[config.mk]
export PLATFORM = asap7
export DESIGN_NAME = id_ex_operand_stage
export DESIGN_NICKNAME = d
export VERILOG_FILES = /design/src/rtl/pipeline_pkg.sv /design/src/rtl/fwd_mux3.sv /design/src/rtl/id_ex_operand_stage.sv
export SDC_FILE = /design/constraint.sdc
export NUM_CORES = 1
export LEC_CHECK = 0
export ABC_AREA = 1
export BUFFER_PORTS_ARGS = -buffer_cell BUFx2_ASAP7_75t_R
export CORE_MARGIN = 1
export CORE_UTILIZATION = 54
export CORNER = BC
export DETAILED_ROUTE_END_ITERATION = 6
export GPL_TIMING_DRIVEN = 1
export PLACE_DENSITY = 0.84
export SLEW_MARGIN = 20
export SYNTH_ARGS = -nofsm -noshare
export SYNTH_HDL_FRONTEND = slang
export SYNTH_SLANG_ARGS = --single-unit
[constraint.sdc]
# times in ps, capacitances in fF
create_clock -name CLK -period 155 [get_ports CLK]
set_input_delay 23.25 -clock CLK [delete_from_list [all_inputs] [get_ports CLK]]
set_output_delay 23.25 -clock CLK [all_outputs]
set_load 0.5 [all_outputs]
[src/rtl/pipeline_pkg.sv]
// ---------------------------------------------------------------------------
// pipeline_pkg
// Shared definitions for the ID/EX operand stage and the ALU:
//   - forwarding select codes driven by the hazard unit
//   - ALU select codes (5-bit) and the highest legal code
//   - bit positions inside the 4-bit control bundle
// ---------------------------------------------------------------------------
package pipeline_pkg;

   // Forwarding selects; 2'b11 is reserved and behaves like FWD_REG.
   localparam logic [1:0] FWD_REG   = 2'b00;
   localparam logic [1:0] FWD_EXMEM = 2'b01;
   localparam logic [1:0] FWD_MEMWB = 2'b10;

   // ALU select codes.
   localparam logic [4:0] ALU_ADD    = 5'b00000;
   localparam logic [4:0] ALU_SUB    = 5'b00001;
   localparam logic [4:0] ALU_AND    = 5'b00010;
   localparam logic [4:0] ALU_OR     = 5'b00011;
   localparam logic [4:0] ALU_XOR    = 5'b00100;
   localparam logic [4:0] ALU_SLL    = 5'b00101;
   localparam logic [4:0] ALU_SRL    = 5'b00110;
   localparam logic [4:0] ALU_SRA    = 5'b00111;
   localparam logic [4:0] ALU_SLT    = 5'b01000;
   localparam logic [4:0] ALU_SLTU   = 5'b01001;
   localparam logic [4:0] ALU_MUL    = 5'b01010;
   localparam logic [4:0] ALU_MULH   = 5'b01011;
   localparam logic [4:0] ALU_MULHSU = 5'b01100;
   localparam logic [4:0] ALU_MULHU  = 5'b01101;
   localparam logic [4:0] ALU_DIV    = 5'b01110;
   localparam logic [4:0] ALU_DIVU   = 5'b01111;
   localparam logic [4:0] ALU_REM    = 5'b10000;
   localparam logic [4:0] ALU_REMU   = 5'b10001;
   localparam logic [4:0] ALU_SEL_MAX = ALU_REMU;

   // Control bundle layout: {REG_WRITE, MEM_READ, MEM_WRITE, WB_SEL}.
   localparam int CTRL_W         = 4;
   localparam int CTRL_REG_WRITE = 3;
   localparam int CTRL_MEM_READ  = 2;
   localparam int CTRL_MEM_WRITE = 1;
   localparam int CTRL_WB_SEL    = 0;

endpackage

[src/rtl/fwd_mux3.sv]
// ---------------------------------------------------------------------------
// fwd_mux3
// XLEN-wide 3:1 forwarding selector (purely combinational).
// Ports:
//   sel        - forwarding select (FWD_REG / FWD_EXMEM / FWD_MEMWB, 11 = reg)
//   reg_data   - operand value captured in the ID/EX register
//   exmem_data - result currently held in EX/MEM
//   memwb_data - result currently held in MEM/WB
//   fwd_data   - selected operand
// ---------------------------------------------------------------------------
module fwd_mux3
   import pipeline_pkg::*;
#(
   parameter int XLEN = 32
) (
   input  logic [1:0]      sel,
   input  logic [XLEN-1:0] reg_data,
   input  logic [XLEN-1:0] exmem_data,
   input  logic [XLEN-1:0] memwb_data,
   output logic [XLEN-1:0] fwd_data
);

   always_comb begin
      fwd_data = reg_data;
      case (sel)
         FWD_EXMEM: fwd_data = exmem_data;
         FWD_MEMWB: fwd_data = memwb_data;
         default:   fwd_data = reg_data;
      endcase
   end

endmodule

[src/rtl/id_ex_operand_stage.sv]
// ---------------------------------------------------------------------------
// id_ex_operand_stage
// ID/EX pipeline register followed by the EX-side operand selection that
// feeds the ALU directly.
// Ports:
//   CLK, RESET          - rising-edge clock, asynchronous active-low reset
//   HOLD, FLUSH         - stall (keep contents) / bubble insertion, FLUSH wins
//   ID_*                - decoded instruction fields captured at end of ID
//   FWD1_SEL, FWD2_SEL  - hazard-unit forwarding selects for rs1 / rs2
//   EXMEM_RESULT,
//   MEMWB_RESULT        - results available for forwarding
//   ALU_DATA1/2, ALU_SELECT - final ALU operands and operation
//   STORE_DATA          - forwarded rs2 for the MEM stage
//   EX_RD, EX_CTRL, EX_VALID - registered destination, control, valid
//   EX_ILLEGAL          - valid entry carries an unused select code
// ---------------------------------------------------------------------------
module id_ex_operand_stage #(
   parameter int XLEN       = 32,
   parameter int SEL_W      = 5,
   parameter int REG_ADDR_W = 5
) (
   input  logic                  CLK,
   input  logic                  RESET,
   input  logic                  HOLD,
   input  logic                  FLUSH,
   input  logic                  ID_VALID,
   input  logic [XLEN-1:0]       ID_RS1_DATA,
   input  logic [XLEN-1:0]       ID_RS2_DATA,
   input  logic [XLEN-1:0]       ID_IMM,
   input  logic [XLEN-1:0]       ID_PC,
   input  logic [SEL_W-1:0]      ID_SELECT,
   input  logic [REG_ADDR_W-1:0] ID_RD,
   input  logic [3:0]            ID_CTRL,
   input  logic                  ID_IMM_SEL,
   input  logic                  ID_PC_SEL,
   input  logic [1:0]            FWD1_SEL,
   input  logic [1:0]            FWD2_SEL,
   input  logic [XLEN-1:0]       EXMEM_RESULT,
   input  logic [XLEN-1:0]       MEMWB_RESULT,
   output logic [XLEN-1:0]       ALU_DATA1,
   output logic [XLEN-1:0]       ALU_DATA2,
   output logic [SEL_W-1:0]      ALU_SELECT,
   output logic [XLEN-1:0]       STORE_DATA,
   output logic [REG_ADDR_W-1:0] EX_RD,
   output logic [3:0]            EX_CTRL,
   output logic                  EX_VALID,
   output logic                  EX_ILLEGAL
);

   import pipeline_pkg::*;

   logic                  vld_p1;
   logic [XLEN-1:0]       rs1_p1;
   logic [XLEN-1:0]       rs2_p1;
   logic [XLEN-1:0]       imm_p1;
   logic [XLEN-1:0]       pc_p1;
   logic [SEL_W-1:0]      sel_p1;
   logic [REG_ADDR_W-1:0] rd_p1;
   logic [3:0]            ctrl_p1;
   logic                  imm_sel_p1;
   logic                  pc_sel_p1;

   logic [XLEN-1:0]       fwd_rs1;
   logic [XLEN-1:0]       fwd_rs2;

   // ---- ID -> EX boundary: pipeline register ------------------------------
   // A bubble only needs its control side cleared; the data words are
   // don't-care once VALID/CTRL are zero, so they load as usual.
   always_ff @(posedge CLK or negedge RESET) begin
      if (!RESET) begin
         vld_p1     <= 1'b0;
         rs1_p1     <= '0;
         rs2_p1     <= '0;
         imm_p1     <= '0;
         pc_p1      <= '0;
         sel_p1     <= '0;
         rd_p1      <= '0;
         ctrl_p1    <= '0;
         imm_sel_p1 <= 1'b0;
         pc_sel_p1  <= 1'b0;
      end else if (FLUSH) begin
         vld_p1     <= 1'b0;
         sel_p1     <= SEL_W'(ALU_ADD);
         rd_p1      <= '0;
         ctrl_p1    <= '0;
         imm_sel_p1 <= 1'b0;
         pc_sel_p1  <= 1'b0;
         rs1_p1     <= ID_RS1_DATA;
         rs2_p1     <= ID_RS2_DATA;
         imm_p1     <= ID_IMM;
         pc_p1      <= ID_PC;
      end else if (!HOLD) begin
         vld_p1     <= ID_VALID;
         rs1_p1     <= ID_RS1_DATA;
         rs2_p1     <= ID_RS2_DATA;
         imm_p1     <= ID_IMM;
         pc_p1      <= ID_PC;
         sel_p1     <= ID_SELECT;
         rd_p1      <= ID_RD;
         // An invalid slot must never write back or touch memory.
         ctrl_p1    <= ID_VALID ? ID_CTRL : 4'b0000;
         imm_sel_p1 <= ID_IMM_SEL;
         pc_sel_p1  <= ID_PC_SEL;
      end
   end

   // ---- EX: combinational forwarding and operand selection ----------------
   fwd_mux3 #(.XLEN(XLEN)) u_fwd_rs1 (
      .sel        (FWD1_SEL),
      .reg_data   (rs1_p1),
      .exmem_data (EXMEM_RESULT),
      .memwb_data (MEMWB_RESULT),
      .fwd_data   (fwd_rs1)
   );

   fwd_mux3 #(.XLEN(XLEN)) u_fwd_rs2 (
      .sel        (FWD2_SEL),
      .reg_data   (rs2_p1),
      .exmem_data (EXMEM_RESULT),
      .memwb_data (MEMWB_RESULT),
      .fwd_data   (fwd_rs2)
   );

   assign ALU_DATA1  = pc_sel_p1  ? pc_p1  : fwd_rs1;
   assign ALU_DATA2  = imm_sel_p1 ? imm_p1 : fwd_rs2;
   // Stores always need the real rs2 value, even when DATA2 carries the offset.
   assign STORE_DATA = fwd_rs2;
   assign ALU_SELECT = sel_p1;
   assign EX_RD      = rd_p1;
   assign EX_CTRL    = ctrl_p1;
   assign EX_VALID   = vld_p1;
   assign EX_ILLEGAL = vld_p1 && (sel_p1 > SEL_W'(ALU_SEL_MAX));

endmodule

Word-level counts from Yosys, hierarchy flattened. Index checks and enable logic that the tools add are counted.

Reduce and logical (&&, ||, !) cells: 1. $lt $le $gt $ge: 1. Mux-type cells: 25. Equality and inequality tests: 5.

Operators with widths (count): 2-to-1 mux 32 bit (10); case mux 32 bit (2 select lines) (2); 2-to-1 mux 5 bit (4); 2-to-1 mux 4 bit (3); 2-to-1 mux 1 bit (6); > comparator 5 bit, second input constant (1); equality test 2 x 1 -> 1 bit, second input constant (2); equality test 2 bit, second input constant (2); inequality test 2 x 1 -> 1 bit, second input constant (1); logical AND 1 bit (1).

Word-level logic and storage cells: 42. Register bits after elaboration: 145. Bits of input ports: 217. Output and inout port bits: 112.

Depth between registers and ports, before layout.
Depth after elaboration: 3. Mapped depth: 7. Depth with buffers taken out: 5.

Cells and area by module. A second synthesis with hierarchy kept.

Cell total of the unflattened synthesis: 1370. Area, all modules: 174.421 µm².

By module, submodules not included: id_ex_operand_stage (area each 136.542 µm², cells each 894, instances 1, seq. area each 54.967 µm²); fwd_mux3 (area each 18.939 µm², cells each 238, instances 2, seq. area each 0.000 µm²).

Worst setup path after synthesis. No wires, ideal clock.

Path kind: input to output. Start: input port FWD2_SEL[1]. End: output port ALU_DATA2[10]. Data required time: 131.8 ps. Arrival: 123.3 ps. Stages: 6. Path buffers: 2. Path slack: 8.5 ps. Path through: BUFx3 -> XOR2x2 -> BUFx6f -> NOR2x1 -> OAI21x1 -> NAND2x1.

Longest elaborated chain between the ends: 3. Elaborated cells between the ends (all ways): 4.

Ends and longest elaborated chain: start: declaration (RTL line id_ex_operand_stage.sv:37) `input logic [1:0] FWD2_SEL,`; equality test 2 bit or equality test 2 x 1 -> 1 bit (tied branches) (RTL line fwd_mux3.sv:25) `case (sel)`; case mux 32 bit (2 select lines) (*) (RTL line fwd_mux3.sv:25); 2-to-1 mux 32 bit (*) (RTL line id_ex_operand_stage.sv:125) `assign ALU_DATA2 = imm_sel_p1 ? imm_p1 : fwd_rs2;`; end: declaration (RTL line id_ex_operand_stage.sv:41) `output logic [XLEN-1:0] ALU_DATA2,`.

Mark *: on every way between the ends. The rest lies on a longest branch, timed or not.

Final worst setup path.
Start: register imm_sel_p1. End: output port ALU_DATA2[25].

Longest elaborated chain between the ends: 1.

Ends and longest elaborated chain: start: declaration (RTL line id_ex_operand_stage.sv:60) `logic imm_sel_p1;`; start signal: assignment (RTL line id_ex_operand_stage.sv:79) `imm_sel_p1 <= 1'b0;`; start signal: assignment (RTL line id_ex_operand_stage.sv:86) `imm_sel_p1 <= 1'b0;`; start signal: assignment (RTL line id_ex_operand_stage.sv:102) `imm_sel_p1 <= ID_IMM_SEL;`; 2-to-1 mux 32 bit (RTL line id_ex_operand_stage.sv:125).

No other way between the ends.

==> out/qor.txt <==
Crit path required time: 132 ps
root buf cell: BUFx4
setup ws final: -65.6 ps
FMAX: 4530 MHz
CTS Buf Count: 17
Data arrival, critical path: 197 ps
Clock Path Buffers: 2
Final GP Congestion: 0.587
sequential fraction of the synthesis area: 40.0%
GR Overflow Total: 0
Worst VDD drop: 13.7 mV
Final Hold Fails: 0
Pwr Density: 20300 nW/um2
CP max stage delay: 42 ps
YS warnings: 1
worst slack, placed: -15.5 ps
nets@finish: 2198
die outline width: 18.0 um
Overall Global Routing Usage: 16.6%
Via density: 6.79
crit-path leading delay family: buffers and inverters
largest net degree at the start of global routing: 50
number of clock sinks: 145
FF-to-FF path depth: 4
crit-path cells: BUFx6f, BUFx12f, OR2x2, NAND2x1, BUFx3
Clock Pin Slew Worst Setup and Hold Paths: 14 ps
dpl cells: 1602
Worst slew margin: 72.5%
flop2flop setup slack: 21 ps
I/O Pins: 329
number of DRC markers in iteration 0: 345
routed wire length: 5140 um
total chip power: 4.38 mW
layout cell share with drive strength beyond 1: 51.3%
via count: 14300
first-pass detailed-route iteration total: 6
Critical-path top delay cell: DFFASRHQNx1
Tmin final: 221 ps
Worst-Margin Slew: 88.1 ps
Layout area overhead: 57.2%
r2r startpoint: pc_sel_p1$_DFFE_PN0P_
fin area: 216 um2
vias in the first global route: 13000
most common cell after layout, fill and taps aside: BUFx2
placed cell areas: 172 um2
worst skew pair latency: 62 ps
largest fanout on the critical path: 14
Critical Path Source Type: register
H-Tree Depth: 4
Core Footprint: 249 um2
M2 wire length: 1310 um
Final setup viols: 102
synthesized cell area: 137 um2
hold slack: 4.65 ps
Yosys reg bits: 145
# diodes: 0
Routed Antenna Nets: 0
DP Wirelength: 2830 um
Setup Skew: 0 ps
period utilization: 142%
HP Class: in -> async
most frequent cells in the layout: BUFx2, NOR2x1, DFFASRHQNx1, TIEHIx1, AO21x1
critical path type: reg -> out
Initial Utilization: 55.3%
Max-cap violations: 0
DR WL M3: 2740 um
status: complete, but fails checks
DRC viols: 0
Buf/Inv on CP: 3
post-synthesis cell type count: 25
max-slew violations: 0
Syn Inst Count: 1036
CTS tree: built
Mapped Avg Cell Area: 0.133 um2
Critical Path Sink Type: output port
RSZ-0062 raised after global routing: true
Layout Cells excl Fill: 2110
row cnt: 58
Leak: 118 nW
reg2reg end: pc_sel_p1$_DFFE_PN0P_
global-route wire length before repair: 6770 um
WL/cell: 2.44 um
failing checks: negative setup slack
M4 wire length: 775 um
chip height: 18.0 um
port bufs: 328
total die area: 322 um2
[flip-flops by register name (all words and copies together), names as in the netlist]
name	flops
EX_RD	5
EX_VALID	1
rs1_p1	32
ALU_SELECT	5
EX_CTRL	4
imm_p1	32
imm_sel_p1	1
rs2_p1	32
pc_sel_p1	1
pc_p1	32
[timing repair]
item	4_1_cts	5_1_grt
endpoints found under the setup margin	102	108
hold buffers	336	102
setup buffers	29	8
gates resized for setup	71	10
pin swaps	66	28
hold endpoints to repair	167	35
cloned	1	0
[cell type report]
cell class                      count  area, um2
Timing Repair Buffer              856       68.2
Clock inverter                     14       3.50
Clock buffer                       18       3.60
Tie cell                          145       6.34
Tap cell                          116       3.38
Fill cell                         778       32.6
Multi-Input combinational cell    728       72.1
Inverter                           88       3.92
Sequential cell                   145       55.0
[cells in the mapped netlist]
master         n  area, um2
OR2x2         64       5.60
XOR2x2         1      0.160
AO22x1        13       1.71
AO21x1       128       11.2
BUFx2         45       3.28
AOI21x1       32       3.73
OAI21x1       64       7.46
AND2x2        64       5.60
BUFx6f        10       1.46
BUFx5          1      0.117
INVx2          3      0.175
AND3x1        33       2.89
NOR2x1       161       14.1
AO32x1         4      0.467
BUFx4f         1      0.117
BUFx4          2      0.204
DFFASRHQNx1  145       55.0
OR3x1          1     0.0875
XNOR2x2        1      0.160
NAND2x1       97       8.49
NAND3x1       64       10.3
TIEHIx1        1     0.0437
BUFx3         15       1.31
INVx1         85       3.72
NOR2x2         1      0.146
[kinds of logic after synthesis]
| kind of cell | after synthesis | synth area share [%] |
|---|---|---|
| other | 1 | 0.0318 |
| AND/OR/NAND/NOR | 485 | 34.3 |
| flip-flops | 145 | 40.0 |
| buffers and inverters | 162 | 7.55 |
| AO/OA/AOI/OAI | 241 | 17.9 |
| XOR/XNOR | 2 | 0.233 |
[worst register-to-register path, delay by kind of cell, from the launching register on]
kind                   cells  stage delay, ps
buffers and inverters      3              51
DFF                        1              46
AOI/OAI and AO/OA          1              25
[report_power, final]
group / switching [mW] / internal, mW / total (mW)
Clock: 0.724 / 0.738 / 1.46
Combinational: 0.752 / 0.857 / 1.61
Sequential: 0.0801 / 1.22 / 1.30
[per-layer routing]
layer / track usage [%] / vias to the layer above / share of wire [%]
M7: 0 / - / 0
M6: 0 / 0 / 0.078
M5: 4.45 / 6 / 6.0
M4: 6.25 / 299 / 15
M3: 37.5 / 1607 / 53
M2: 32.2 / 7360 / 26
M1: - / 5061 / -
[worst max path at each step]
stage,startpoint,endpoint,slack [ps],cells after the start
final,imm_sel_p1$_DFFE_PN0P_,ALU_DATA2[25],-66,5
after global routing,imm_sel_p1$_DFFE_PN0P_,ALU_DATA2[6],-75,5
after CTS,pc_sel_p1$_DFFE_PN0P_,ALU_DATA1[5],-61,6
after detailed placement,FWD2_SEL[0],ALU_DATA2[30],-16,7
after global placement,FWD2_SEL[0],ALU_DATA2[27],-14,7
after floorplan,FWD2_SEL[1],ALU_DATA2[10],8,6
[per-stage QoR]
| step | TNS [ps] | utilization [%] |
|---|---|---|
| final | -4706 | 86.9 |
| after floorplan | 0 | - |
| after CTS | -4519 | 83.5 |
| after global routing | -5417 | 86.9 |
| after global placement | -682 | 69.2 |
| after detailed placement | -785 | 69.2 |
Power figures use the tool's default switching activity.
